$ cat src/rtl/pipeline_pkg.sv
// Shared types and constants for the pipeline hazard controller.
package pipeline_pkg;

  localparam int unsigned REG_ADDR_W_DEF = 5;
  localparam int unsigned REG_ZERO       = 0;
  localparam int unsigned LU_CNT_W       = 2;
  localparam int unsigned CTRL_W         = 8;

  typedef enum logic [1:0] {
    HZ_RUN      = 2'd0,
    HZ_LU_STALL = 2'd1,
    HZ_MEM_WAIT = 2'd2
  } hz_state_e;

  // Stage-register control bundle, MSB first.
  typedef struct packed {
    logic pc_en;
    logic ifid_en;
    logic ifid_flush;
    logic idex_en;
    logic idex_flush;
    logic exmem_en;
    logic exmem_flush;
    logic memwb_flush;
  } hz_ctrl_t;

  localparam hz_ctrl_t CTRL_RUN      = CTRL_W'(8'b1101_0100);
  localparam hz_ctrl_t CTRL_LU       = CTRL_W'(8'b0001_1100);
  localparam hz_ctrl_t CTRL_MEM_WAIT = CTRL_W'(8'b0000_0001);
  localparam hz_ctrl_t CTRL_REDIRECT = CTRL_W'(8'b1111_1110);

endpackage

$ cat src/rtl/load_use_detect.sv
// Combinational load-use hazard term between ID/EX load and IF/ID consumer.
module load_use_detect
  import pipeline_pkg::*;
#(
  parameter int unsigned REG_ADDR_W = REG_ADDR_W_DEF
) (
  input  logic                  idex_memtoreg,
  input  logic [REG_ADDR_W-1:0] idex_rt,
  input  logic [REG_ADDR_W-1:0] ifid_rs,
  input  logic [REG_ADDR_W-1:0] ifid_rt,
  input  logic                  ifid_uses_rt,
  output logic                  lu_c
);

  logic dst_nonzero;
  logic rs_match;
  logic rt_match;

  // r0 is hardwired, so a load targeting it can never create a dependency.
  assign dst_nonzero = (idex_rt != REG_ADDR_W'(REG_ZERO));
  assign rs_match    = (idex_rt == ifid_rs);
  assign rt_match    = ifid_uses_rt & (idex_rt == ifid_rt);
  assign lu_c        = idex_memtoreg & dst_nonzero & (rs_match | rt_match);

endmodule

$ cat src/rtl/pipeline_hazard_ctrl.sv
// Stall/flush controller for the five-stage pipeline; state advances on the
// falling clock edge so it lines up with the stage registers it steers.
module pipeline_hazard_ctrl
  import pipeline_pkg::*;
#(
  parameter int unsigned REG_ADDR_W       = REG_ADDR_W_DEF,
  parameter int unsigned LOAD_USE_BUBBLES = 1,
  parameter int unsigned CNT_W            = 16
) (
  input  logic                  clk,
  input  logic                  rst,
  input  logic                  idex_memtoreg,
  input  logic [REG_ADDR_W-1:0] idex_rt,
  input  logic [REG_ADDR_W-1:0] ifid_rs,
  input  logic [REG_ADDR_W-1:0] ifid_rt,
  input  logic                  ifid_uses_rt,
  input  logic                  redirect_exmem,
  input  logic                  mem_access_exmem,
  input  logic                  mem_ready,
  output logic                  pc_en,
  output logic                  ifid_en,
  output logic                  ifid_flush,
  output logic                  idex_en,
  output logic                  idex_flush,
  output logic                  exmem_en,
  output logic                  exmem_flush,
  output logic                  memwb_flush,
  output logic [1:0]            ctrl_state,
  output logic [CNT_W-1:0]      stall_cnt
);

  hz_state_e           state_q, state_d;
  logic [LU_CNT_W-1:0] lu_cnt_q, lu_cnt_d;
  logic [CNT_W-1:0]    stall_cnt_q, stall_cnt_d;
  hz_ctrl_t            ctrl;
  logic                lu;
  logic                mw;

  load_use_detect #(
    .REG_ADDR_W (REG_ADDR_W)
  ) u_load_use_detect (
    .idex_memtoreg (idex_memtoreg),
    .idex_rt       (idex_rt),
    .ifid_rs       (ifid_rs),
    .ifid_rt       (ifid_rt),
    .ifid_uses_rt  (ifid_uses_rt),
    .lu_c          (lu)
  );

  assign mw = mem_access_exmem & ~mem_ready;

  // Next-state and output decode; priority is memory wait, redirect, load-use.
  always_comb begin
    state_d  = state_q;
    lu_cnt_d = lu_cnt_q;
    ctrl     = CTRL_RUN;

    if (mw) begin
      // Inputs are held while waiting, so a coincident redirect replays on release.
      ctrl    = CTRL_MEM_WAIT;
      state_d = HZ_MEM_WAIT;
    end else if (redirect_exmem) begin
      ctrl     = CTRL_REDIRECT;
      lu_cnt_d = '0;
      state_d  = HZ_RUN;
    end else begin
      case (state_q)
        HZ_LU_STALL: begin
          ctrl     = CTRL_LU;
          lu_cnt_d = (lu_cnt_q != '0) ? lu_cnt_q - LU_CNT_W'(1) : '0;
          state_d  = (lu_cnt_d == '0) ? HZ_RUN : HZ_LU_STALL;
        end
        default: begin
          // RUN, release from MEM_WAIT, and the unused encoding all decode as RUN.
          state_d = HZ_RUN;
          if (lu) begin
            ctrl = CTRL_LU;
          end
          if ((state_q == HZ_MEM_WAIT) && (lu_cnt_q != '0)) begin
            state_d = HZ_LU_STALL;
          end else if (lu && (LOAD_USE_BUBBLES > 1)) begin
            lu_cnt_d = LU_CNT_W'(LOAD_USE_BUBBLES - 1);
            state_d  = HZ_LU_STALL;
          end
        end
      endcase
    end

    if (!rst) begin
      ctrl = CTRL_RUN;
    end

    stall_cnt_d = stall_cnt_q;
    if (rst && !ctrl.pc_en && (stall_cnt_q != {CNT_W{1'b1}})) begin
      stall_cnt_d = stall_cnt_q + CNT_W'(1);
    end
  end

  always_ff @(negedge clk) begin
    if (!rst) begin
      state_q     <= HZ_RUN;
      lu_cnt_q    <= '0;
      stall_cnt_q <= '0;
    end else begin
      state_q     <= state_d;
      lu_cnt_q    <= lu_cnt_d;
      stall_cnt_q <= stall_cnt_d;
    end
  end

  assign pc_en       = ctrl.pc_en;
  assign ifid_en     = ctrl.ifid_en;
  assign ifid_flush  = ctrl.ifid_flush;
  assign idex_en     = ctrl.idex_en;
  assign idex_flush  = ctrl.idex_flush;
  assign exmem_en    = ctrl.exmem_en;
  assign exmem_flush = ctrl.exmem_flush;
  assign memwb_flush = ctrl.memwb_flush;
  assign ctrl_state  = rst ? 2'(state_q) : 2'(HZ_RUN);
  assign stall_cnt   = stall_cnt_q;

endmodule
$ cat config.mk
export PLATFORM = ihp-sg13g2
export DESIGN_NAME = pipeline_hazard_ctrl
export DESIGN_NICKNAME = d
export VERILOG_FILES = /design/src/rtl/pipeline_pkg.sv /design/src/rtl/load_use_detect.sv /design/src/rtl/pipeline_hazard_ctrl.sv
export SDC_FILE = /design/constraint.sdc
export NUM_CORES = 1
export LEC_CHECK = 0
export ABC_AREA = 1
export ABC_CLOCK_PERIOD_IN_PS = 1760
export BUFFER_PORTS_ARGS = -buffer_cell sg13g2_buf_2
export CAP_MARGIN = 40
export CORE_MARGIN = 25
export CORE_UTILIZATION = 47
export CTS_BUF_LIST = sg13g2_buf_16
export CTS_CLUSTER_DIAMETER = 60
export DETAILED_ROUTE_END_ITERATION = 7
export GPL_TIMING_DRIVEN = 0
export PLACE_DENSITY = 0.84
export SETUP_SLACK_MARGIN = 0.1
export SKIP_CTS_REPAIR_TIMING = 1
export SLEW_MARGIN = 5
export SYNTH_ARGS = -nofsm -noshare
export SYNTH_HDL_FRONTEND = slang
export SYNTH_SLANG_ARGS = --single-unit
$ cat constraint.sdc
create_clock -name clk -period 1.76 [get_ports clk]
set_clock_uncertainty 0.15 [all_clocks]
set_input_delay 0 -clock clk [delete_from_list [all_inputs] [get_ports clk]]
set_output_delay 0 -clock clk [all_outputs]
set_load 0.005 [all_outputs]
==> results.md, run 1 <==
- Drt initial violations: between 100 and 150
- Chip height: 122 µm
- Worst slew pin tran: about 0.19 ns
- Slowest-stage cell, CP: nor4_2
- Rows: 18
- Post-Syn Instances: 186
- Skew-Pair Late Insertion Delay: 0.19 ns
- CP Max Fanout: 8
- Outcome: complete, but fails checks
- Tap cells: 0
- WL Metal4: around 540 µm
- Static Leak: ~100 nW
- Total core area: just under 5000 µm²
- Comb pwr share: ~11%
- Crit-path cells: buf_2 -> nor2b_1 -> nor4_2 -> nand3_1 -> nand2b_1 -> nand2_2 -> nand2_2 -> nand2_2 -> nand2_2 -> buf_8 -> buf_16 -> nand3_1 -> a21oi_1
- First-pass GRT wire length: around 8500 µm
- Residual DRC count: 0
- DR pass1 iterations: 4
- YS warnings: 1
- Largest net degree at the start of global routing: 9
- Max incr delay on CP: between 0.15 and 0.2 ns
- Clock share of power: 44.7%
- DR vias: ~1,700
- CP arrival: between 1 and 1.5 ns
- Switch share: roughly 22%
- Cell Count, Final, Fillers Out: 304
- NetSw: about 0.00032 W
- Htree depth: 2
- CTS root buf: buf_16
- Max-Cap Viols: 0
- CTS Sinks: 20
- Initial antenna violation count: 0
- RSZ-0062 raised after global routing: yes
- Num CTS Buffers: 5
- Initial Util: 50.3%
- Failing checks: negative setup slack
- Max-fanout violation count: 0
- Vias in the first global route: 1,387
- Share of cells above drive strength 1: 32.9%
- Overflow after GRT: 0
- Internal: 0.00118 W
- Final worst slack: -0.322 ns
- Pwr/cell area: between 300 and 400 nW/µm²
- Post-Place Cells: approximately 260
- CP Class: input port to flop
- Syn Std Cell Area: approximately 2400 µm²
- Count of different cell masters after synthesis: 22
- Ant diodes: 0
- Register area share after synthesis: approximately two fifths
- Setup crit end kind: flop
- CTS tree: built
- Placer Congestion: about 0.53
- Die area: about 15,000 µm²
- Routed wire length: slightly above 7000 µm
- Final setup fails: 19
- Reg power frac: a little over two fifths
- Metal2 wire length: 3980 µm
- Mapped Avg Cell Area: 13.1 µm²
- Final core occ: around 79%
- Slew HR: 92.5%
- FF-to-FF setup slack: -0.30 ns
- I/O pin cnt: 48
- WL Metal3: ~2700 µm
- CTS Buffer Depth: 2
- Area grow syn2layout: 56.4%
- Worst hold path class: input port to primary output
- Final Hold Fails: 0
- PortBufs: 46
- Crit start category: input port
- Total Routing Usage GR: approximately 5.3%
- Most frequent cell on the critical path: nand2_2
- Register bit total from synthesis: 20
- Max Transition Viols Final: 0
- Final net count: ~330
- Clock transition at path regs: approximately 0.03 ns
- Via density: about 5.5
- Number of routed nets with antenna violations: 0
- CP required: between 0.7 and 0.8 ns
- Die extent in x: 122 µm
- Maximum vdd ir drop: 0.00430 V
- HPWL after DPL: 4270 µm
- DR WL/cell: about 24 µm
-- cells in the mapped netlist (all sizes together) --
cell type / count / area, µm²
xor2: 6 / 87.1
nand2: 31 / 240
nand4: 2 / 21.8
nand3b: 1 / 12.7
o21ai: 4 / 36.3
nor2: 27 / 196
buf: 7 / 61.7
xnor2: 10 / 145
tiehi: 1 / 7.26
inv: 23 / 125
a22oi: 1 / 10.8
nand2b: 4 / 36.3
nand3: 25 / 227
nor4: 3 / 32.7
a21oi: 14 / 127
dfrbpq: 20 / 980
nor3: 4 / 58.1
nor2b: 3 / 27.2
-- stage by stage --
stage	instance area [µm²]	setup TNS, ns	hold WS, ns	setup WS (ns)	power, W
detailed placement	3020	-10.91	0.0825	-0.703	0.000839
floorplan	2570	-3.84	-0.0689	-0.271	0.000782
global placement	2990	-8.75	0.0825	-0.568	0.000834
finish	3800	-5.10	0.0746	-0.322	0.00150
global route	3800	-7.08	0.102	-0.452	0.00157
CTS	3350	-8.78	0.0939	-0.549	0.00145
-- state kept, by name, summed over array words and instances (netlist names) --
register   count
lu_cnt_q       2
state_q        2
stall_cnt     16
-- worst max-delay path, delay by kind of cell --
kind                   cells  cell delay (ns)
buffers and inverters      3             0.25
AND/OR/NAND/NOR            9             0.74
AO/OA/AOI/OAI              1             0.11
-- cell families (layout without fill, tap and decap cells) --
group,after synthesis,after routing,share of synthesized area (%)
and+or+nand+nor,100,100,35.0
other,1,20,0.299
buffers and inverters,30,129,7.69
DFF,20,20,40.3
AOI/OAI and AO/OA,19,19,7.16
xor gates and xnor gates,16,16,9.55
-- path summary, 6_finish.rpt --
check	from	to	cells past startpoint
min reg2reg	stall_cnt[7]$_SDFFE_NN0P_	stall_cnt[7]$_SDFFE_NN0P_	2
max	idex_rt[3]	stall_cnt[10]$_SDFFE_NN0P_	13
min	redirect_exmem	idex_flush	4
max reg2reg	stall_cnt[2]$_SDFFE_NN0P_	stall_cnt[10]$_SDFFE_NN0P_	14
-- layer usage --
metal | share of wire [%] | track usage (%) | vias up
Metal1 | - | - | 831
Metal2 | 55 | 14.4 | 742
Metal3 | 37 | 7.59 | 85
Metal4 | 7.5 | 0.162 | 0
Metal5 | 0 | 0 | -
-- cells in the final DEF, fill, tap and decap left out, types with 3 or more instances in the layout --
master    count
a21oi_1      13
buf_1        18
buf_16        8
buf_2        56
buf_8         3
dfrbpq_1     15
dfrbpq_2      5
inv_1        38
inv_2         3
nand2_1      21
nand2_2      10
nand2b_1      4
nand3_1      25
nor2_1       21
nor2_2        6
nor2b_1       3
nor3_2        3
o21ai_1       4
tiehi        20
xnor2_1      10
xor2_1        6
-- power by group through the flow --
stage / Sequential [W] / Combinational [W] / Clock [W]
final: 0.000662 / 0.000170 / 0.000672
after global routing: 0.000665 / 0.000186 / 0.000715
after CTS: 0.000660 / 0.000127 / 0.000663
after detailed placement: 0.000663 / 0.000125 / 0.0000508
after global placement: 0.000663 / 0.000120 / 0.0000508
after floorplan: 0.000661 / 0.0000708 / 0.0000508
-- cell type report --
| type | instances | area (µm²) |
|---|---|---|
| Sequential cell | 20 | 989 |
| Tie cell | 20 | 145 |
| Clock inverter | 20 | 109 |
| Clock buffer | 5 | 227 |
| Buffer | 7 | 78.0 |
| Inverter | 22 | 131 |
| Multi-Input combinational cell | 135 | 1330 |
| Timing Repair Buffer | 75 | 797 |
| Fill cell | 200 | 1030 |
Note: power is estimated with default switching activity, not from simulation.
==> run 2: changes to the inputs <==
- CELL_PAD_IN_SITES_DETAIL_PLACEMENT: default -> 1
- CELL_PAD_IN_SITES_GLOBAL_PLACEMENT: default -> 1
- CORE_UTILIZATION: 47 -> 35
==> run 2 against run 1 <==
  * The flow still finishes with violations (negative setup slack)
  * First-iteration DRC count is 58% lower
  * Critical endpoint is now stall_cnt[7]$_SDFFE_NN0P_
  * Non-clock buffer count is 4 lower
  * Critical path type is now flop to flop
  * Flip-flop and latch count stayed put
  * Die area is 20% higher
  * Final cell count is 1.3% lower
  * Largest cell class unchanged
==> results.md, run 2 (same netlist as run 1, synthesis figures left out) <==
- Crit start category: flop
- DR pass1 iterations: 4
- CP Max Fanout: 8
- Number of flip-flops in the largest register: 16
- Final core occ: a little under three fifths
- Total Routing Usage GR: under 10%
- Maximum vdd ir drop: around 0.0064 V
- RSZ-0062 raised after global routing: yes
- Tap cells: 0
- CTS root buf: buf_16
- Max incr delay on CP: between 0.2 and 0.25 ns
- Drt initial violations: 52
- Layout fillers: roughly 500
- Total core area: approximately 6600 µm²
- Commonest non-fill, non-tap cell in the layout: buf_2
- Crit-path cells: nand2_2 -> nor3_2 -> nand4_1 -> buf_2 -> nor3_2 -> nand4_1 -> buf_2 -> nor3_2 -> nand3_1 -> buf_4 -> buf_2 -> nand3_1 -> nand2_1 -> nor2_1
- Die area: approximately 18,000 µm²
- FF-to-FF setup slack: -0.36 ns
- Chip height: roughly 130 µm
- Number of routed nets with antenna violations: 0
- Initial Util: around 37%
- Cell Count, Final, Fillers Out: 300
- Slowest-stage cell, CP: dfrbpq_2
- Final period util: 120%
- Area grow syn2layout: 54.0%
- Vias in the first global route: approximately 1,500
- Worst slew pin tran: just under 0.2 ns
- CP arrival: approximately 2.9 ns
- Rows: 21
- HPWL after DPL: 5240 µm
- Setup TNS: -5.37 ns
- Crit path max-delay family: simple AND/OR/NAND/NOR gates
- Slew HR: 92.2%
- Final net count: approximately 320
- Reg2reg start: stall_cnt[0]$_SDFFE_NN0P_
- Reg power frac: between 40% and 50%
- Final worst slack: -0.361 ns
- Worst Min Path Start: redirect_exmem
- CP required: 2.54 ns
- First-pass GRT wire length: 9790 µm
- WP buf/inv: 4
- Switch share: between 20% and 30%
- NetSw: between 0.0003 and 0.0004 W
- Ant diodes: 0
- Overflow after GRT: 0
- Skew-Pair Late Insertion Delay: roughly 0.18 ns
- Worst Setup EP: stall_cnt[7]$_SDFFE_NN0P_
- Max-fanout violation count: 0
- Worst hold path class: input port to primary output
- CTS Sinks: 20
- Clock share of power: 44.8%
- Clock transition at path regs: ~0.030 ns
- Largest net degree at the start of global routing: 9
- Most frequent cells in the layout: buf_2 (52), inv_1 (38), nor2_1 (25), nand3_1 (25), nand2_1 (21)
- WP depth: 14
- Static Leak: approximately 160 nW
- Final setup fails: 18
- Residual DRC count: 0
- CTS tree: built
- Cell count of the worst reg-to-reg path: 14
- Final Hold Fails: 0
- Fmax: about 470 MHz
- Setup crit end kind: flop
- Post-Place Cells: approximately 260
- Outcome: complete, but fails checks
- Die extent in x: approximately 130 µm
- Share of cells above drive strength 1: 29.7%
- Critical R2R Capture: stall_cnt[7]$_SDFFE_NN0P_
- Initial antenna violation count: 0
- PortBufs: 46
- Htree depth: 2
- Max Transition Viols Final: 0
- Pwr/cell area: around 400 nW/µm²
- CP Class: flop to flop
- Num CTS Buffers: 5
- Routed wire length: slightly below 8000 µm
- Max-Cap Viols: 0
- Comb pwr share: between 10% and 20%
- CTS Buffer Depth: 2
- Failing checks: negative setup slack
- Fin crit period: 2.12 ns
- Setup crit start: stall_cnt[0]$_SDFFE_NN0P_
- Placer Congestion: ~0.51
- Internal: roughly 0.0012 W
- I/O pin cnt: 48
- Via density: ~5.3
- DR WL/cell: 26.0 µm
- DR vias: 1,576
run 2: cell type report:
class | instances | area [µm²] | share of cell area (%)
inverters | 22 | 134 | 3.59
tie cells | 20 | 145 | 3.88
clock buffers | 5 | 227 | 6.06
plain buffers | 7 | 78.0 | 2.08
multi-input cells | 135 | 1310 | 35.1
repair buffers | 71 | 753 | 20.1
flip-flops and latches | 20 | 985 | 26.3
clock inverters | 20 | 109 | 2.91
run 2: routing by layer:
layer | track usage [%] | vias up | wire length [µm]
Metal1 | - | 821 | -
Metal2 | 13.6 | 726 | 4880
Metal5 | 0 | - | 0
Metal3 | 7.04 | 29 | 2720
Metal4 | 0.156 | 0 | 199
run 2: power by group through the flow:
stage / Combinational [W] / Sequential, W / Clock (W)
after floorplan: 0.0000708 / 0.000661 / 0.0000508
after global placement: 0.000122 / 0.000663 / 0.0000508
after detailed placement: 0.000131 / 0.000665 / 0.0000508
after CTS: 0.000132 / 0.000661 / 0.000666
after global routing: 0.000181 / 0.000665 / 0.000718
final: 0.000165 / 0.000663 / 0.000673
run 2: tightest hold or removal path, stage by stage:
cell,delay [ns]
buf_2,0.06
nor2_1,0.04
nor2_1,0.05
buf_2,0.08
run 2: how the worst min path moves through the flow:
stage,end,cells past startpoint
finish,idex_flush,4
global route,idex_flush,4
CTS,idex_flush,4
detailed placement,idex_flush,4
global placement,idex_flush,4
floorplan,idex_flush,2
run 2: stage by stage:
| step | hold WS (ns) | power (W) | setup WS, ns | area, µm² |
|---|---|---|---|---|
| finish | 0.0830 | 0.00150 | -0.361 | 3740 |
| detailed placement | 0.0966 | 0.000846 | -0.844 | 3020 |
| global route | 0.121 | 0.00156 | -0.500 | 3740 |
| global placement | 0.0870 | 0.000836 | -0.599 | 2990 |
| floorplan | -0.0689 | 0.000782 | -0.271 | 2570 |
| CTS | 0.0977 | 0.00146 | -0.650 | 3350 |
==> run 3: changes to the inputs <==
- ABC_AREA: 1 -> default
- CORE_UTILIZATION: 35 -> 36
- PLACE_DENSITY: 0.84 -> 0.85
==> run 3 against run 2 <==
  * The flow still finishes with violations (negative setup slack)
  * Area after synthesis shrank 0.97%
  * Global-route usage grew 0.21 points
  * Flip-flop and latch count is the same
  * Cell area grew 0.53%
  * Combinational power shrank 27%
  * Count of clock-buffer cells in the layout is the same
  * Routed wire length shrank 5.4%
  * Die area shrank 2.3%
  * Highest routed layer unchanged
==> results.md, run 3 <==
- Outcome: complete, but fails checks
- Failing checks: negative setup slack
- Die extent in x: between 100 and 150 µm
- Skew-Pair Late Insertion Delay: 0.18 ns
- Setup crit end kind: flop
- Final worst slack: -0.370 ns
- Initial antenna violation count: 0
- Htree depth: 2
- CTS Buffer Depth: 2
- Placer Congestion: roughly 0.54
- Initial Util: 37.4%
- Final net count: 293
- RSZ-0062 raised after global routing: yes
- CTS Sinks: 20
- Residual DRC count: 0
- Chip height: roughly 130 µm
- Rows: 21
- Cell count of the worst reg-to-reg path: 7
- Mapped Avg Cell Area: around 15 µm²
- Post-Syn Instances: roughly 160
- Commonest non-fill, non-tap cell in the layout: buf_2
- Top post-synthesis cells by count: dfrbpq_1 (20), inv_1 (16), nand2_1 (13)
- HPWL after DPL: roughly 5000 µm
- Final Hold Fails: 0
- Area grow syn2layout: 56.4%
- DR WL/cell: 27.4 µm
- Critical R2R Capture: stall_cnt[3]$_SDFFE_NN0P_
- YS warnings: 1
- Synth top area share: about two fifths
- DR vias: around 1,500
- Syn Std Cell Area: approximately 2400 µm²
- Reg2reg start: stall_cnt[0]$_SDFFE_NN0P_
- Most frequent cells in the layout: buf_2 (42), inv_1 (33), tiehi (20)
- Worst Min Path Start: redirect_exmem
- CTS root buf: buf_16
- Number of flip-flops in the largest register: 16
- Worst hold path class: input port to primary output
- Final setup fails: 19
- CP required: 0.79 ns
- Max Transition Viols Final: 0
- Hold endpoint: exmem_flush
- Synth area leader: dfrbpq_1
- Placed Instance Area: 3020 µm²
- Max-Cap Viols: 0
- Routed wire length: 7380 µm
- Number of routed nets with antenna violations: 0
- PortBufs: 47
- Top-count cell post-synth: dfrbpq_1
- CP arrival: between 1 and 1.5 ns
- Register area share after synthesis: 40.7%
- Tap cells: 0
- Synth Flop Type: dfrbpq_1
- Maximum vdd ir drop: between 0.002 and 0.0025 V
- Static Leak: around 170 nW
- Setup crit start: ifid_rt[0]
- Num CTS Buffers: 5
- Total Routing Usage GR: 5.22%
- Pwr/cell area: about 380 nW/µm²
- DR pass1 iterations: 4
- Vias in the first global route: between 1,500 and 2,000
- Overflow after GRT: 0
- I/O pin cnt: between 40 and 50
- Crit start category: input port
- Count of different cell masters after synthesis: 33
- Share of cells above drive strength 1: between 20 and 30%
- Drt initial violations: 84
- FF-to-FF setup slack: around 0.09 ns
- CTS tree: built
- Slew HR: roughly 90%
- Synth area leaders: dfrbpq_1 (41%), xor2_1 (5.4%), a21o_1 (4.2%), nand2_1 (3.9%), a21oi_1 (3.8%)
- Worst slew pin tran: 0.245 ns
- CP Max Fanout: 6
- Hold depth: 4
- Final core occ: roughly three fifths
- CP Class: input port to flop
- Final instance area: 3760 µm²
- Die area: 17,400 µm²
- Via density: approximately 5.5
- First-pass GRT wire length: around 10,000 µm
- Max-fanout violation count: 0
- Clock transition at path regs: approximately 0.020 ns
- Register bit total from synthesis: 20
- Ant diodes: 0
- Largest net degree at the start of global routing: 9
- Total core area: roughly 6400 µm²
==> run 3: cell count changes in the layout (fill, tap and decap cells not counted), moves of 9 or more <==
cell	delta
nand3_1	-16
nor2_1	-15
xnor2_1	-9
nand2_2	-9
buf_2	-10
==> run 3: power breakdown <==
part	total [W]	internal, W	switching [W]
clock network	0.000675	0.000449	0.000226
logic	0.000121	0.0000699	0.0000514
registers	0.000625	0.000621	0.00000405
==> run 3: logic make-up (layout without fill, tap and decap cells) <==
logic type / after synthesis / count (layout) / synth area share (%)
compound gates: 31 / 31 / 13.6
flops: 20 / 20 / 40.7
buf+inv: 24 / 112 / 7.08
xor+xnor: 10 / 10 / 6.03
other cells: 1 / 20 / 0.301
simple gates: 72 / 72 / 29.2
mux: 4 / 4 / 3.01
==> run 3: worst max-delay path by stage <==
stage                                      end  slack (ns)  cells past startpoint
global route         stall_cnt[5]$_SDFFE_NN0P_       -0.46                     10
finish               stall_cnt[5]$_SDFFE_NN0P_       -0.37                     10
detailed placement  stall_cnt[11]$_SDFFE_NN0P_       -0.84                     11
CTS                  stall_cnt[8]$_SDFFE_NN0P_       -0.67                     11
global placement     stall_cnt[8]$_SDFFE_NN0P_       -0.46                      9
floorplan           stall_cnt[11]$_SDFFE_NN0P_       -0.22                      8
==> run 3: layout make-up <==
type / count / area [µm²]
flip-flops and latches: 20 / 982
clock inverters: 20 / 109
fillers: 465 / 2670
multi-input cells: 117 / 1280
clock buffers: 5 / 227
repair buffers: 64 / 813
tie cells: 20 / 145
plain buffers: 8 / 120
inverters: 15 / 88.9
==> run 3: critical path: stages <==
cell	delay [ns]
buf_8	0.06
xor2_1	0.11
nor4_2	0.18
a22oi_1	0.11
o21ai_1	0.12
buf_4	0.13
buf_16	0.08
buf_2	0.08
nand4_1	0.13
mux2_1	0.17
==> run 3: metrics by stage <==
step / setup slack [ns] / hold WS, ns / TNS (ns) / cells / power, W
floorplan: -0.223 / -0.0768 / -3.05 / 181 / 0.000721
global placement: -0.460 / 0.133 / -6.95 / 228 / 0.000758
detailed placement: -0.838 / 0.120 / -11.89 / 234 / 0.000763
CTS: -0.668 / 0.122 / -9.53 / 258 / 0.00138
global route: -0.458 / 0.157 / -7.06 / 269 / 0.00148
finish: -0.370 / 0.123 / -5.64 / 269 / 0.00142
==> run 3: per-layer routing <==
layer | up-vias | wire length, µm | track usage, % | share of wire [%]
Metal2 | 688 | 4190 | 13.5 | 57
Metal1 | 773 | - | - | -
Metal4 | 0 | 136 | 0 | 1.8
Metal5 | - | 0 | 0 | 0
Metal3 | 25 | 3050 | 7.99 | 41
